[src/rtl/braille_pkg.sv]
// Shared types and constants for the Braille number transmitter: cell encoding,
// digit lookup table and FSM state encoding.
package braille_pkg;

  // bit0 = dot1 ... bit5 = dot6; 1 = raised
  typedef logic [5:0] cell_t;

  typedef enum logic [1:0] {
    IDLE,
    SHOW,
    GAP
  } state_t;

  localparam cell_t NUM_SIGN = 6'b111100;

  localparam cell_t DIGIT_CELL [0:9] = '{
    6'b011010,  // 0
    6'b000001,  // 1
    6'b000011,  // 2
    6'b001001,  // 3
    6'b011001,  // 4
    6'b010001,  // 5
    6'b001011,  // 6
    6'b011011,  // 7
    6'b010011,  // 8
    6'b001010   // 9
  };

endpackage

[src/rtl/braille_number_transmitter_if.sv]
// Request/cell-output bundle between a controller (master) and the Braille
// number transmitter (slave).
interface braille_number_transmitter_if;
  logic       start;
  logic [3:0] X;
  logic [3:0] Y;
  logic       A, B, C, D, E, F;
  logic       cell_valid;
  logic       busy;
  logic       done;
  logic       err;

  modport master (
    output start, X, Y,
    input  A, B, C, D, E, F, cell_valid, busy, done, err
  );

  modport slave (
    input  start, X, Y,
    output A, B, C, D, E, F, cell_valid, busy, done, err
  );
endinterface

[src/rtl/bcd_to_braille_cell.sv]
// Combinational BCD digit to 6-dot Braille cell lookup; non-BCD codes give a
// blank cell.
module bcd_to_braille_cell
  import braille_pkg::*;
(
  input  logic [3:0] digit_i,
  output cell_t      cell_o
);

  always_comb begin
    cell_o = '0;
    if (digit_i <= 4'd9) begin
      cell_o = DIGIT_CELL[digit_i];
    end
  end

endmodule

[src/rtl/braille_number_transmitter.sv]
// Sends a captured two-digit BCD value as numeric-indicator, tens and units
// Braille cells, each held DWELL_CYCLES then blanked for GAP_CYCLES.
// Optional BRAILLE_LZ_SUPPRESS_EN skips the tens cell when the tens digit is 0.
module braille_number_transmitter
  import braille_pkg::*;
#(
  parameter int DWELL_CYCLES = 8,
  parameter int GAP_CYCLES   = 2
) (
  input  logic                         clk,
  input  logic                         rst,
  braille_number_transmitter_if.slave  bus
);

  localparam int MAX_CYC = (DWELL_CYCLES > GAP_CYCLES) ? DWELL_CYCLES : GAP_CYCLES;
  localparam int CW      = $clog2(MAX_CYC + 1);

  state_t        state_q, state_d;
  logic [CW-1:0] cnt_q, cnt_d;
  logic [1:0]    idx_q, idx_d;
  logic [3:0]    x_q, x_d, y_q, y_d;
  cell_t         cell_q, cell_d;
  logic          valid_q, valid_d;
  logic          busy_q, busy_d;
  logic          done_q, done_d;
  logic          err_q, err_d;

  logic [1:0]    idx_next;
  logic [3:0]    digit_sel;
  cell_t         digit_cell;

  // Skip the tens slot only when suppression is built in and tens is zero
`ifdef BRAILLE_LZ_SUPPRESS_EN
  assign idx_next = ((idx_q == 2'd0) && (x_q == 4'd0)) ? 2'd2 : idx_q + 2'd1;
`else
  assign idx_next = idx_q + 2'd1;
`endif

  always_comb begin
    state_d = state_q;
    cnt_d   = cnt_q;
    idx_d   = idx_q;
    x_d     = x_q;
    y_d     = y_q;
    done_d  = 1'b0;
    err_d   = 1'b0;
    case (state_q)
      IDLE: begin
        if (bus.start) begin
          if ((bus.X <= 4'd9) && (bus.Y <= 4'd9)) begin
            x_d     = bus.X;
            y_d     = bus.Y;
            idx_d   = 2'd0;
            cnt_d   = CW'(DWELL_CYCLES - 1);
            state_d = SHOW;
          end else begin
            err_d = 1'b1;
          end
        end
      end
      SHOW: begin
        if (cnt_q == '0) begin
          cnt_d   = CW'(GAP_CYCLES - 1);
          state_d = GAP;
        end else begin
          cnt_d = cnt_q - CW'(1);
        end
      end
      GAP: begin
        if (cnt_q == '0) begin
          if (idx_q == 2'd2) begin
            done_d  = 1'b1;
            state_d = IDLE;
          end else begin
            idx_d   = idx_next;
            cnt_d   = CW'(DWELL_CYCLES - 1);
            state_d = SHOW;
          end
        end else begin
          cnt_d = cnt_q - CW'(1);
        end
      end
      default: state_d = IDLE;
    endcase
  end

  // Outputs are registered from next-state values so they line up with the state
  assign digit_sel = (idx_d == 2'd1) ? x_d : y_d;

  bcd_to_braille_cell u_lut (
    .digit_i (digit_sel),
    .cell_o  (digit_cell)
  );

  always_comb begin
    valid_d = (state_d == SHOW);
    busy_d  = (state_d != IDLE);
    cell_d  = '0;
    if (valid_d) begin
      cell_d = (idx_d == 2'd0) ? NUM_SIGN : digit_cell;
    end
  end

  always_ff @(posedge clk or posedge rst) begin
    if (rst) begin
      state_q <= IDLE;
      cnt_q   <= '0;
      idx_q   <= 2'd0;
      cell_q  <= '0;
      valid_q <= 1'b0;
      busy_q  <= 1'b0;
      done_q  <= 1'b0;
      err_q   <= 1'b0;
    end else begin
      state_q <= state_d;
      cnt_q   <= cnt_d;
      idx_q   <= idx_d;
      cell_q  <= cell_d;
      valid_q <= valid_d;
      busy_q  <= busy_d;
      done_q  <= done_d;
      err_q   <= err_d;
    end
  end

  always_ff @(posedge clk) begin
    x_q <= x_d;
    y_q <= y_d;
  end

  assign bus.A          = cell_q[0];
  assign bus.B          = cell_q[1];
  assign bus.C          = cell_q[2];
  assign bus.D          = cell_q[3];
  assign bus.E          = cell_q[4];
  assign bus.F          = cell_q[5];
  assign bus.cell_valid = valid_q;
  assign bus.busy       = busy_q;
  assign bus.done       = done_q;
  assign bus.err        = err_q;

endmodule

[src/flat_wrapper.sv]
// flat-port wrapper written by rule: the top's interface ports become plain ports
module braille_number_transmitter_flat import braille_pkg::*;
#(
  parameter int DWELL_CYCLES = 8,
  parameter int GAP_CYCLES   = 2
)
  (clk, rst, bus_start, bus_X, bus_Y, bus_A, bus_B, bus_C, bus_D, bus_E, bus_F, bus_cell_valid, bus_busy, bus_done, bus_err);
  braille_number_transmitter_if bus_i ();
  input  logic clk;
  input  logic rst;
  input wire logic [$bits(bus_i.start)-1:0] bus_start;
  input wire logic [$bits(bus_i.X)-1:0] bus_X;
  input wire logic [$bits(bus_i.Y)-1:0] bus_Y;
  output wire logic [$bits(bus_i.A)-1:0] bus_A;
  output wire logic [$bits(bus_i.B)-1:0] bus_B;
  output wire logic [$bits(bus_i.C)-1:0] bus_C;
  output wire logic [$bits(bus_i.D)-1:0] bus_D;
  output wire logic [$bits(bus_i.E)-1:0] bus_E;
  output wire logic [$bits(bus_i.F)-1:0] bus_F;
  output wire logic [$bits(bus_i.cell_valid)-1:0] bus_cell_valid;
  output wire logic [$bits(bus_i.busy)-1:0] bus_busy;
  output wire logic [$bits(bus_i.done)-1:0] bus_done;
  output wire logic [$bits(bus_i.err)-1:0] bus_err;
  assign bus_i.start = bus_start;
  assign bus_i.X = bus_X;
  assign bus_i.Y = bus_Y;
  assign bus_A = bus_i.A;
  assign bus_B = bus_i.B;
  assign bus_C = bus_i.C;
  assign bus_D = bus_i.D;
  assign bus_E = bus_i.E;
  assign bus_F = bus_i.F;
  assign bus_cell_valid = bus_i.cell_valid;
  assign bus_busy = bus_i.busy;
  assign bus_done = bus_i.done;
  assign bus_err = bus_i.err;
  braille_number_transmitter #(.DWELL_CYCLES(DWELL_CYCLES), .GAP_CYCLES(GAP_CYCLES)) u_core (.clk(clk), .rst(rst), .bus(bus_i));
endmodule
[config.mk]
export PLATFORM = ihp-sg13g2
export DESIGN_NAME = braille_number_transmitter_flat
export DESIGN_NICKNAME = d
export VERILOG_FILES = /design/src/rtl/braille_pkg.sv /design/src/rtl/braille_number_transmitter_if.sv /design/src/rtl/bcd_to_braille_cell.sv /design/src/rtl/braille_number_transmitter.sv /design/src/flat_wrapper.sv
export SDC_FILE = /design/constraint.sdc
export NUM_CORES = 1
export LEC_CHECK = 0
export ABC_CLOCK_PERIOD_IN_PS = 2350
export BUFFER_PORTS_ARGS = -buffer_cell sg13g2_buf_2
export CAP_MARGIN = 25
export CORE_ASPECT_RATIO = 1.5
export CORE_MARGIN = 20
export CORE_UTILIZATION = 45
export CTS_CLUSTER_DIAMETER = 200
export CTS_CLUSTER_SIZE = 5
export DETAILED_ROUTE_END_ITERATION = 10
export PLACE_DENSITY = 0.76
export SLEW_MARGIN = 20
export SYNTH_ARGS = -nofsm -noshare
export SYNTH_HDL_FRONTEND = slang
export SYNTH_SLANG_ARGS = --single-unit
[constraint.sdc]
create_clock -name clk -period 2.35 [get_ports clk]
set_clock_uncertainty 0.1 [all_clocks]
set_input_delay 0.235 -clock clk [delete_from_list [all_inputs] [get_ports clk]]
set_output_delay 0.235 -clock clk [all_outputs]
set_load 0.01 [all_outputs]
[ihp-sg13g2_excerpts/config.mk]
# From ihp-sg13g2/config.mk (excerpt)
# A value set with ?= is a default, which the design's own settings replace.
export DONT_USE_CELLS += \
sg13g2_lgcp_1 \
sg13g2_sighold \
sg13g2_slgcp_1 \
sg13g2_dfrbp_2
export CORE_MARGIN ?= 17.5
export PLACE_DENSITY ?= 0.65
export MIN_ROUTING_LAYER    ?= Metal2
export MAX_ROUTING_LAYER    ?= Metal5
[ihp-sg13g2_excerpts/tech.lef]
# From ihp-sg13g2/lef/sg13g2_tech.lef (excerpt)
LAYER Metal1
  TYPE ROUTING ;
  DIRECTION HORIZONTAL ;
  PITCH 0.42 ;
  WIDTH 0.16 ;
END Metal1
LAYER Metal2
  TYPE ROUTING ;
  DIRECTION VERTICAL ;
  PITCH 0.48 ;
  WIDTH 0.20 ;
END Metal2
LAYER Metal3
  TYPE ROUTING ;
  DIRECTION HORIZONTAL ;
  PITCH 0.42 ;
  WIDTH 0.20 ;
END Metal3
LAYER Metal4
  TYPE ROUTING ;
  DIRECTION VERTICAL ;
  PITCH 0.48 ;
  WIDTH 0.20 ;
END Metal4
LAYER Metal5
  TYPE ROUTING ;
  DIRECTION HORIZONTAL ;
  PITCH 0.42 ;
  WIDTH 0.20 ;
END Metal5
# From ihp-sg13g2/lef/sg13g2_stdcell.lef (excerpt)
SITE CoreSite
  CLASS CORE ;
  SIZE 0.48 BY 3.78 ;
END CoreSite
[ihp-sg13g2_excerpts/setRC.tcl]
# From ihp-sg13g2/setRC.tcl (excerpt)
# kohm/um and pF/um, for estimates until the routed wires are extracted.
set_layer_rc -layer Metal2 -resistance 2.53519E-03 -capacitance 1.69121E-04
set_layer_rc -layer Metal3 -resistance 1.54329E-03 -capacitance 1.82832E-04
set_layer_rc -layer Metal4 -resistance 6.31424E-04 -capacitance 1.66454E-04
set_layer_rc -layer Metal5 -resistance 6.84051E-04 -capacitance 8.57431E-05
set_wire_rc -signal -resistance 2.07259E-03 -capacitance 1.73072E-04
set_wire_rc -clock -resistance 2.48603E-03 -capacitance 1.44812E-04
[ihp-sg13g2_excerpts/cells.lib]
/* An excerpt, not the whole library; the values are those that the flow read. It holds, for a
   selection of cell families, the type with the most instances after synthesis of run 1. Some cells
   of the worst setup path after layout of run 1 are included. Some of that path's arcs have their
   delay table, with only the index points near the path's slews and loads. Of an arc's conditions,
   only those that set its delay on the path are kept. Other cells, attributes and tables are
   omitted. */
/* ihp-sg13g2/lib/sg13g2_stdcell_typ_1p20V_25C.lib */
library (sg13g2_stdcell_typ_1p20V_25C) {
  delay_model : table_lookup;
  capacitive_load_unit (1,pf);
  leakage_power_unit : "1pW";
  time_unit : "1ns";
  voltage_unit : "1V";
  input_threshold_pct_fall : 50;
  input_threshold_pct_rise : 50;
  nom_temperature : 25;
  nom_voltage : 1.2;
  output_threshold_pct_fall : 50;
  output_threshold_pct_rise : 50;
  slew_lower_threshold_pct_fall : 20;
  slew_lower_threshold_pct_rise : 20;
  slew_upper_threshold_pct_fall : 80;
  slew_upper_threshold_pct_rise : 80;
  operating_conditions (sg13g2_stdcell_typ_1p20V_25C) {
    process : 1;
    temperature : 25;
    voltage : 1.2;
  }
  lu_table_template (TIMING_DELAY_7x7ds1) {
    variable_1 : input_net_transition;
    variable_2 : total_output_net_capacitance;
  }
  cell (sg13g2_a21oi_1) {
    area : 9.072;
    cell_leakage_power : 114.477;
    pin (Y) {
      direction : "output";
      function : "!((A1*A2)+B1)";
    }
    pin (A1) {
      direction : "input";
      capacitance : 0.00301392;
    }
    pin (A2) {
      direction : "input";
      capacitance : 0.00304949;
    }
    pin (B1) {
      direction : "input";
      capacitance : 0.00287829;
    }
  }
  cell (sg13g2_and4_1) {
    area : 14.5152;
    pin (X) {
      direction : "output";
      function : "(A*B*C*D)";
      timing () {
        related_pin : "D";
        timing_sense : positive_unate;
        timing_type : combinational;
        cell_rise (TIMING_DELAY_7x7ds1) {
          index_1 ("0.174, 0.3294");
          index_2 ("0.001, 0.0234, 0.039, 0.0648");
          values ( \
            "0.188147, 0.272422, 0.317811, 0.390374", \
            "0.219707, 0.306693, 0.352879, 0.425586" \
          );
        }
      }
    }
    pin (A) {
      direction : "input";
      capacitance : 0.00236977;
    }
    pin (B) {
      direction : "input";
      capacitance : 0.00249579;
    }
    pin (C) {
      direction : "input";
      capacitance : 0.00249119;
    }
    pin (D) {
      direction : "input";
      capacitance : 0.00249915;
    }
  }
  cell (sg13g2_dfrbpq_1) {
    area : 48.9888;
    cell_leakage_power : 510.516;
    pin (Q) {
      direction : "output";
      function : "IQ";
      timing () {
        related_pin : "CLK";
        timing_sense : non_unate;
        timing_type : rising_edge;
        cell_fall (TIMING_DELAY_7x7ds1) {
          index_1 ("0.0186, 0.0966");
          index_2 ("0.0234, 0.039");
          values ( \
            "0.209118, 0.243731", \
            "0.246853, 0.281603" \
          );
        }
      }
    }
    pin (CLK) {
      direction : "input";
      capacitance : 0.00276968;
    }
    pin (D) {
      direction : "input";
      capacitance : 0.00141962;
    }
    pin (RESET_B) {
      direction : "input";
      capacitance : 0.00508666;
    }
    ff (IQ,IQN) {
      clear : "RESET_B'";
      clocked_on : "CLK";
      next_state : "D";
    }
  }
  cell (sg13g2_mux2_1) {
    area : 18.144;
    pin (X) {
      direction : "output";
      function : "(!S*A0)+(S*A1)";
      timing () {
        related_pin : "S";
        timing_sense : positive_unate;
        timing_type : combinational;
        when : "(!A0 * A1)";
        cell_fall (TIMING_DELAY_7x7ds1) {
          index_1 ("0.0186, 0.0966, 0.174");
          index_2 ("0.001, 0.0234, 0.039");
          values ( \
            "0.108231, 0.174103, 0.210186", \
            "0.13872, 0.20482, 0.241274", \
            "0.160688, 0.228133, 0.264794" \
          );
        }
      }
    }
    pin (A0) {
      direction : "input";
      capacitance : 0.00278055;
    }
    pin (A1) {
      direction : "input";
      capacitance : 0.00288461;
    }
    pin (S) {
      direction : "input";
      capacitance : 0.00505031;
    }
  }
  cell (sg13g2_nor2_1) {
    area : 7.2576;
    cell_leakage_power : 82.9235;
    pin (Y) {
      direction : "output";
      function : "!(A+B)";
    }
    pin (A) {
      direction : "input";
      capacitance : 0.00304068;
    }
    pin (B) {
      direction : "input";
      capacitance : 0.00291906;
    }
  }
  cell (sg13g2_nor2_2) {
    area : 10.8864;
    pin (Y) {
      direction : "output";
      function : "!(A+B)";
      timing () {
        related_pin : "B";
        timing_sense : negative_unate;
        timing_type : combinational;
        cell_rise (TIMING_DELAY_7x7ds1) {
          index_1 ("0.0186, 0.0966");
          index_2 ("0.001, 0.0234");
          values ( \
            "0.0310609, 0.0993172", \
            "0.0515849, 0.133242" \
          );
        }
      }
    }
    pin (A) {
      direction : "input";
      capacitance : 0.00580332;
    }
    pin (B) {
      direction : "input";
      capacitance : 0.00560432;
    }
  }
  cell (sg13g2_o21ai_1) {
    area : 9.072;
    pin (Y) {
      direction : "output";
      function : "!((A1+A2)*B1)";
      timing () {
        related_pin : "A2";
        timing_sense : negative_unate;
        timing_type : combinational;
        cell_fall (TIMING_DELAY_7x7ds1) {
          index_1 ("0.0186, 0.0966");
          index_2 ("0.001, 0.0234");
          values ( \
            "0.0393224, 0.133673", \
            "0.0625656, 0.168741" \
          );
        }
      }
    }
    pin (A1) {
      direction : "input";
      capacitance : 0.00337155;
    }
    pin (A2) {
      direction : "input";
      capacitance : 0.0033406;
    }
    pin (B1) {
      direction : "input";
      capacitance : 0.00320963;
    }
  }
  cell (sg13g2_or3_1) {
    area : 12.7008;
    pin (X) {
      direction : "output";
      function : "(A+B+C)";
      timing () {
        related_pin : "A";
        timing_sense : positive_unate;
        timing_type : combinational;
        cell_rise (TIMING_DELAY_7x7ds1) {
          index_1 ("0.0966, 0.174, 0.3294");
          index_2 ("0.001, 0.0234");
          values ( \
            "0.105442, 0.173477", \
            "0.133239, 0.202366", \
            "0.174046, 0.245745" \
          );
        }
      }
    }
    pin (A) {
      direction : "input";
      capacitance : 0.00259423;
    }
    pin (B) {
      direction : "input";
      capacitance : 0.00252763;
    }
    pin (C) {
      direction : "input";
      capacitance : 0.00240308;
    }
  }
}
# == The excerpt's cells in the synthesized netlist of run 1 ==
# synth_cells_by_type
lib_cell,count,area_um2
dfrbpq_1,24,1175.7
nor2_1,20,145.2
a21oi_1,16,145.2
o21ai_1,15,136.1
mux2_1,8,145.2
and4_1,1,14.5
or3_1,1,12.7
nor2_2,1,10.9
types not in the excerpt (23),96,950.6
total,182,2736.0

# == Worst setup path after layout of run 1, arc by arc ==
# Loads are pin plus wire capacitance. Wire resistance can move a delay away from a plain table lookup.
# layout_launch
kind,reg2reg
launch_clock_arrival_ns,0.1935
# layout_path_arcs
lib_cell,pins,edges,input_wire_delay_ns,input_slew_ns,fanout,output_load_pF,arc_delay_ns,out_arrival_ns
dfrbpq_1,CLK->Q,rise->fall,0.0000,0.0418,7,0.0317,0.2384,0.4319
nor2_1,A->Y,fall->rise,0.0007,0.1027,8,0.0348,0.2716,0.7041
and4_1,D->X,rise->rise,0.0006,0.2965,8,0.0330,0.3275,1.0322
buf_1,A->X,rise->rise,0.0002,0.1517,5,0.0313,0.1860,1.2184
or3_1,A->X,rise->rise,0.0007,0.1338,1,0.0090,0.1431,1.3622
o21ai_1,A2->Y,rise->fall,0.0002,0.0489,3,0.0138,0.1049,1.4673
mux2_1,S->X,fall->fall,0.0000,0.1072,1,0.0064,0.1576,1.6249
nor2_2,B->Y,fall->rise,0.0001,0.0443,1,0.0018,0.0405,1.6655
# layout_path_end
arrival_time_ns,1.6655
required_time_ns,2.3299
setup_slack_ns,0.6644

==> flow_summary.json, run 1 <==
{
  "fin_cells": 214,
  "synth_comb_area_leader": "simple AND/OR/NAND/NOR gates",
  "firstDrtPassIters": 4,
  "die_area_sq_um": 14000,
  "yosysTopAreaCell": "dfrbpq_1",
  "vias_per_cell": 6.45,
  "cap_violations": 0,
  "ctsHoldBuffers": 0,
  "clk_latency_ps": 200,
  "n_antenna_cell": 0,
  "arrival_ps": 1670,
  "multi_input_area_sq_um": 1430,
  "synth_xor_area_frac": 0,
  "die_h_um": 136,
  "drv_fanout": 0,
  "ir_drop_mv": 4.25,
  "numCtsBuffers": 5,
  "power.total_mw": 1.63,
  "nNetsFinal": 227,
  "clock_path_buffers": 2,
  "netlist-cell-type-count": 31,
  "grt_max_degree": 9,
  "cts_setup_buffers": 0,
  "crit_path_top_delay_cell": "and4_1",
  "status": "finished, final reports clean",
  "yosysWarnings": 1,
  "maxSlewViolCount": 0,
  "fin_crit_ps": 1690,
  "grt_pass1_vias": 1232,
  "hold_violations": 0,
  "hpwl_um": 4090,
  "synth-compound-area-share": 0.170,
  "area_growth_pct": 10.7,
  "h-tree-depth": 2,
  "grt_pass1_wl_um": 7770,
  "powerDensity_nw_per_um2": 538,
  "netlist_area_sq_um": 2740,
  "synth.area.top_cells": "dfrbpq_1 43%, a21oi_1 5.3%, mux2_1 5.3%",
  "setup_violations": 0,
  "synth_top_area_share": 0.430,
  "cts_tree": "built",
  "syn_inst": 182,
  "muxShareOfSynthArea": 0.0670,
  "end_kind": "flip-flop",
  "gp_congestion": 0.489,
  "ys_seq_area_frac": 0.430,
  "ys.flop_type": "dfrbpq_1",
  "synth_simple_gate_area_frac": 0.286,
  "initialDrtViolationCount": 141,
  "wl_per_cell_um": 23.6,
  "max_slew_margin": 0.877,
  "fin_crit_sh": 0.717,
  "ys_top_cells_by_count": "24 x dfrbpq_1, 20 x nor2_1, 16 x a21oi_1",
  "final.setup.tns_ps": 0,
  "numPortBuffers": 20,
  "detail-route-antenna-nets": 0,
  "n_tap_cell": 0,
  "cts_root_buf": "buf_4",
  "drive_gt1_frac": 0.131,
  "io_pins": 21,
  "fillCellCount": 354,
  "synth_seq_cells": 24,
  "path_class": "flip-flop to flip-flop",
  "start_util": 0.476,
  "startpoint_type": "flip-flop",
  "core_area_sq_um": 5750,
  "avgSynthCellArea_sq_um": 15.0,
  "clock.fmax_ghz": 0.593,
  "register_area_sq_um": 1180,
  "synth_most_common_cell": "dfrbpq_1",
  "clock_sinks": 24,
  "grt_overflow": 0,
  "worstPathCellList": "nor2_1 > and4_1 > buf_1 > or3_1 > o21ai_1 > mux2_1 > nor2_2",
  "route.detailed.drc": 0,
  "wirelength_um": 5060,
  "worst_slew_pin_slew_ps": 308,
  "crit_fanout": 8,
  "post_cts_resized": 0,
  "rsz0062_at_grt": "no",
  "track_usage": 0.0525,
  "hold_path.class": "input port to flip-flop",
  "cts.clk_slew.worst_paths_ps": 50,
  "die_x_um": 104,
  "critical_path.max_stage_delay_ps": 330,
  "grt_antenna_before_repair": 0,
  "worstPathRequired_ps": 2330,
  "p_leak_nw": 179,
  "dp.cells": 209,
  "rows": 24,
  "num_vias": 1380
}
==> area by class of cell <==
| cell class | instances | share of cell area |
|---|---|---|
| tie | 8 | 0.0192 |
| timing repair buffer | 27 | 0.0767 |
| clock buffer | 5 | 0.0240 |
| sequential | 24 | 0.388 |
| multi-input combinational | 139 | 0.472 |
| inverter | 11 | 0.0198 |
==> stage by stage <==
stage	setup WS, ps	hold WS (ps)	util	area (sq um)
final	664	125	0.527	3030
after global routing	520	113	0.527	3030
after CTS	669	116	0.527	3030
after detailed placement	626	205	0.514	2960
after global placement	636	210	0.514	2960
after floorplan	959	183	-	2790
==> registers in the layout, summed over array words and instances (netlist names) <==
signal                 cells
u_core.bus.busy            1
u_core.bus.cell_valid      1
u_core.bus.done            1
u_core.bus.err             1
u_core.cell_q              5
u_core.cnt_q               4
u_core.idx_q               2
u_core.state_q             1
u_core.x_q                 4
u_core.y_q                 4
==> where the power goes <==
| group | internal [mW] | total (mW) | switching, mW |
|---|---|---|---|
| logic | 0.270 | 0.595 | 0.325 |
| clock network | 0.0785 | 0.166 | 0.0877 |
| registers | 0.777 | 0.869 | 0.0922 |
| total | 1.13 | 1.63 | 0.505 |
==> worst max-delay path: cells and delay by family, from the launching register on <==
kind / cells / cell delay (ps)
muxes: 1 / 160
buffers and inverters: 1 / 190
DFF: 1 / 240
AOI/OAI and AO/OA: 1 / 100
and+or+nand+nor: 4 / 780
==> layout by cell type (no fill, tap or decap), types with 2 or more instances in the layout <==
master,netlist,routed
a22oi_1,4,4
mux2_1,8,8
dfrbpq_1,24,24
or2_1,3,3
nor3_1,3,3
buf_1,3,7
a21o_1,3,3
nand4_1,5,5
a221oi_1,7,7
nand2_1,11,11
nor2_1,20,20
inv_1,11,11
nand3_1,8,8
and2_1,4,4
nand2b_1,13,13
o21ai_1,15,15
buf_2,3,20
tiehi,1,8
or4_1,2,2
nor2b_1,5,5
and3_1,2,2
nor4_1,3,3
buf_4,1,5
a21oi_1,16,16
==> per-layer routing <==
layer	track usage	wire (um)
Metal3	0.0655	1900
Metal2	0.159	2790
Metal5	0	0
Metal4	0	363
==> worst paths after layout <==
check	start	endpoint	slack (ps)	depth (start not counted)
setup / recovery	u_core.state_q[1]	u_core.cell_q[1]	660	7
hold / removal	bus_X[0]	u_core.x_q[0]	120	3
setup reg to reg	u_core.state_q[1]	u_core.cell_q[1]	660	7
hold reg to reg	u_core.cnt_q[3]	u_core.cnt_q[3]	220	1
max in group asynchronous	rst	u_core.bus.done	1460	4
min in group asynchronous	rst	u_core.cell_q[3]	190	2
==> logic make-up after synthesis <==
family	count (synthesis)
multiplexers	9
AND/OR/NAND/NOR	85
other	1
AO/OA/AOI/OAI	45
buffers and inverters	18
flip-flops	24
(Power assumes the default switching activity.)
==> run 2, diff against run 1 <==
--- a/config.mk
+++ b/config.mk
@@ -5,7 +5,7 @@
 export SDC_FILE = /design/constraint.sdc
 export NUM_CORES = 1
 export LEC_CHECK = 0
-export ABC_CLOCK_PERIOD_IN_PS = 2350
+export ABC_CLOCK_PERIOD_IN_PS = 1550
 export BUFFER_PORTS_ARGS = -buffer_cell sg13g2_buf_2
 export CAP_MARGIN = 25
 export CORE_ASPECT_RATIO = 1.5
@@ -14,7 +14,7 @@
 export CTS_CLUSTER_DIAMETER = 200
 export CTS_CLUSTER_SIZE = 5
 export DETAILED_ROUTE_END_ITERATION = 10
-export PLACE_DENSITY = 0.76
+export PLACE_DENSITY = 0.79
 export SLEW_MARGIN = 20
 export SYNTH_ARGS = -nofsm -noshare
 export SYNTH_HDL_FRONTEND = slang
==> constraint.sdc (replaced) <==
create_clock -name clk -period 1.55 [get_ports clk]
set_clock_uncertainty 0.1 [all_clocks]
set_input_delay 0.155 -clock clk [delete_from_list [all_inputs] [get_ports clk]]
set_output_delay 0.155 -clock clk [all_outputs]
set_load 0.01 [all_outputs]
==> run 2 against run 1 <==
  * Power is 54% higher
  * First-iteration DRC count is 30% lower
  * Setup slack got worse by 590 ps
  * Sequential cell count unchanged
  * Die area did not move
  * Wire length increased by 1.5%
  * Global-route usage up 0.11 points
  * Sequential power grew 52%
  * Maximum frequency up 14%
  * Clock-buffer cell count stayed put
  * Final cell count rose by 7.0%
  * Critical endpoint unchanged
  * Largest cell class unchanged
==> flow_summary.json, run 2 (synthesized netlist as in run 1, its figures left out) <==
{
  "die_h_um": 136,
  "clock.fmax_ghz": 0.678,
  "vias_per_cell": 6.48,
  "detail-route-antenna-nets": 0,
  "rows": 24,
  "power_switching_mw": 0.766,
  "fin_area_sq_um": 3160,
  "grt_pass1_vias": 1390,
  "crit_fanout": 6,
  "drive_gt1_frac": 0.144,
  "hpwl_um": 4160,
  "intPower_mw": 1.74,
  "worst_slew_pin_slew_ps": 230,
  "status": "finished, final reports clean",
  "place_area_sq_um": 3070,
  "core_area_sq_um": 5750,
  "wl_per_cell_um": 22.4,
  "setup_violations": 0,
  "drv_fanout": 0,
  "clock_path_buffers": 2,
  "n_tap_cell": 0,
  "powerDensity_nw_per_um2": 793,
  "sw_frac_of_total": 0.305,
  "ir_drop_mv": 7.53,
  "fin_crit_ps": 1480,
  "cts_tree": "built",
  "ff2ff_path_depth": 6,
  "largest-register": "u_core.cell_q",
  "max_slew_margin": 0.908,
  "cts_root_buf": "buf_4",
  "die_area_sq_um": 14000,
  "path_class": "flip-flop to flip-flop",
  "dp.cells": 222,
  "wirelength_um": 5140,
  "p_leak_nw": 173,
  "combPwrFrac": 0.378,
  "grt_overflow": 0,
  "grt_antenna_before_repair": 0,
  "maxSlewViolCount": 0,
  "holdPathStages": 3,
  "route.detailed.drc": 0,
  "track_usage": 0.0536,
  "end_kind": "flip-flop",
  "startpoint_type": "flip-flop",
  "numCtsBuffers": 5,
  "hold_path.class": "input port to flip-flop",
  "final_cell_mix": "24 x dfrbpq_1, 22 x buf_2, 19 x nor2_1, 19 x buf_1, 16 x a21oi_1",
  "hold_slack_ps": 60.8,
  "num_vias": 1483,
  "final_core_util": 0.551,
  "final_common_cell": "dfrbpq_1",
  "largest_reg_flops": 5,
  "worstPathRequired_ps": 1520,
  "clk_latency_ps": 190,
  "final.setup.tns_ps": 0,
  "rsz0062_at_grt": "no",
  "gp_congestion": 0.488,
  "power_frac_clock": 0.095,
  "arrival_ps": 1450,
  "area_growth_pct": 15.6,
  "h-tree-depth": 2,
  "cts.clk_slew.worst_paths_ps": 50,
  "die_x_um": 104,
  "hold_violations": 0,
  "start_util": 0.476,
  "grt_max_degree": 9,
  "fin_crit_sh": 0.952,
  "io_pins": 21,
  "clock_sinks": 24,
  "numPortBuffers": 20,
  "initialDrtViolationCount": 99,
  "seqPwrFrac": 0.526,
  "firstDrtPassIters": 4,
  "nNetsFinal": 242,
  "n_antenna_cell": 0,
  "grt_pass1_wl_um": 8230,
  "cap_violations": 0,
  "fin_cells": 229
}
## run 2: routing by layer
metal,share of wire,routed length (um),GRT usage
Metal2,0.54,2750,0.147
Metal3,0.37,1920,0.0717
Metal4,0.091,466,0.00861
Metal5,0,0,0
## run 2: layout make-up
class	instances	area, sq um
inverter	11	59.9
tie	8	58.1
clock buffer	5	72.6
fill	346	2580
timing repair buffer	42	361
sequential	24	1180
multi-input combinational	139	1440
## run 2: metrics by stage
stage               worst slack [ps]  power [mW]
floorplan                        159        1.97
detailed placement              99.1        2.25
global route                    2.30        2.66
finish                          74.0        2.51
CTS                             81.7        2.49
global placement                 104        2.23
## run 2: power by group through the flow
stage,sequential [mW],combinational [mW],clock (mW)
6_report,1.32,0.949,0.240
5_1_grt,1.34,1.05,0.268
4_1_cts,1.32,0.926,0.250
3_5_place_dp,1.33,0.918,0
3_3_place_gp,1.32,0.910,0
2_1_floorplan,1.31,0.663,0
## run 2: critical path: stages (launching register included)
cell	delay (ps)
dfrbpq_1	230
or4_1	300
nor3_2	190
mux2_1	200
a221oi_1	170
o21ai_1	100
nor2_2	60
## run 2: timing repair
item	in CTS	in global routing
setup buffers	0	2
endpoints found under the setup margin	0	3
hold buffers	0	0
gates resized for setup	0	4
## run 2: path summary, 6_finish.rpt
kind	from	to	slack (ps)
max	u_core.cnt_q[1]	u_core.cell_q[1]	70
min	bus_start	u_core.bus.err	60
max reg2reg	u_core.cnt_q[1]	u_core.cell_q[1]	70
min reg2reg	u_core.cnt_q[3]	u_core.cnt_q[3]	210
max in group asynchronous	rst	u_core.cnt_q[2]	910
min in group asynchronous	rst	u_core.cell_q[3]	150
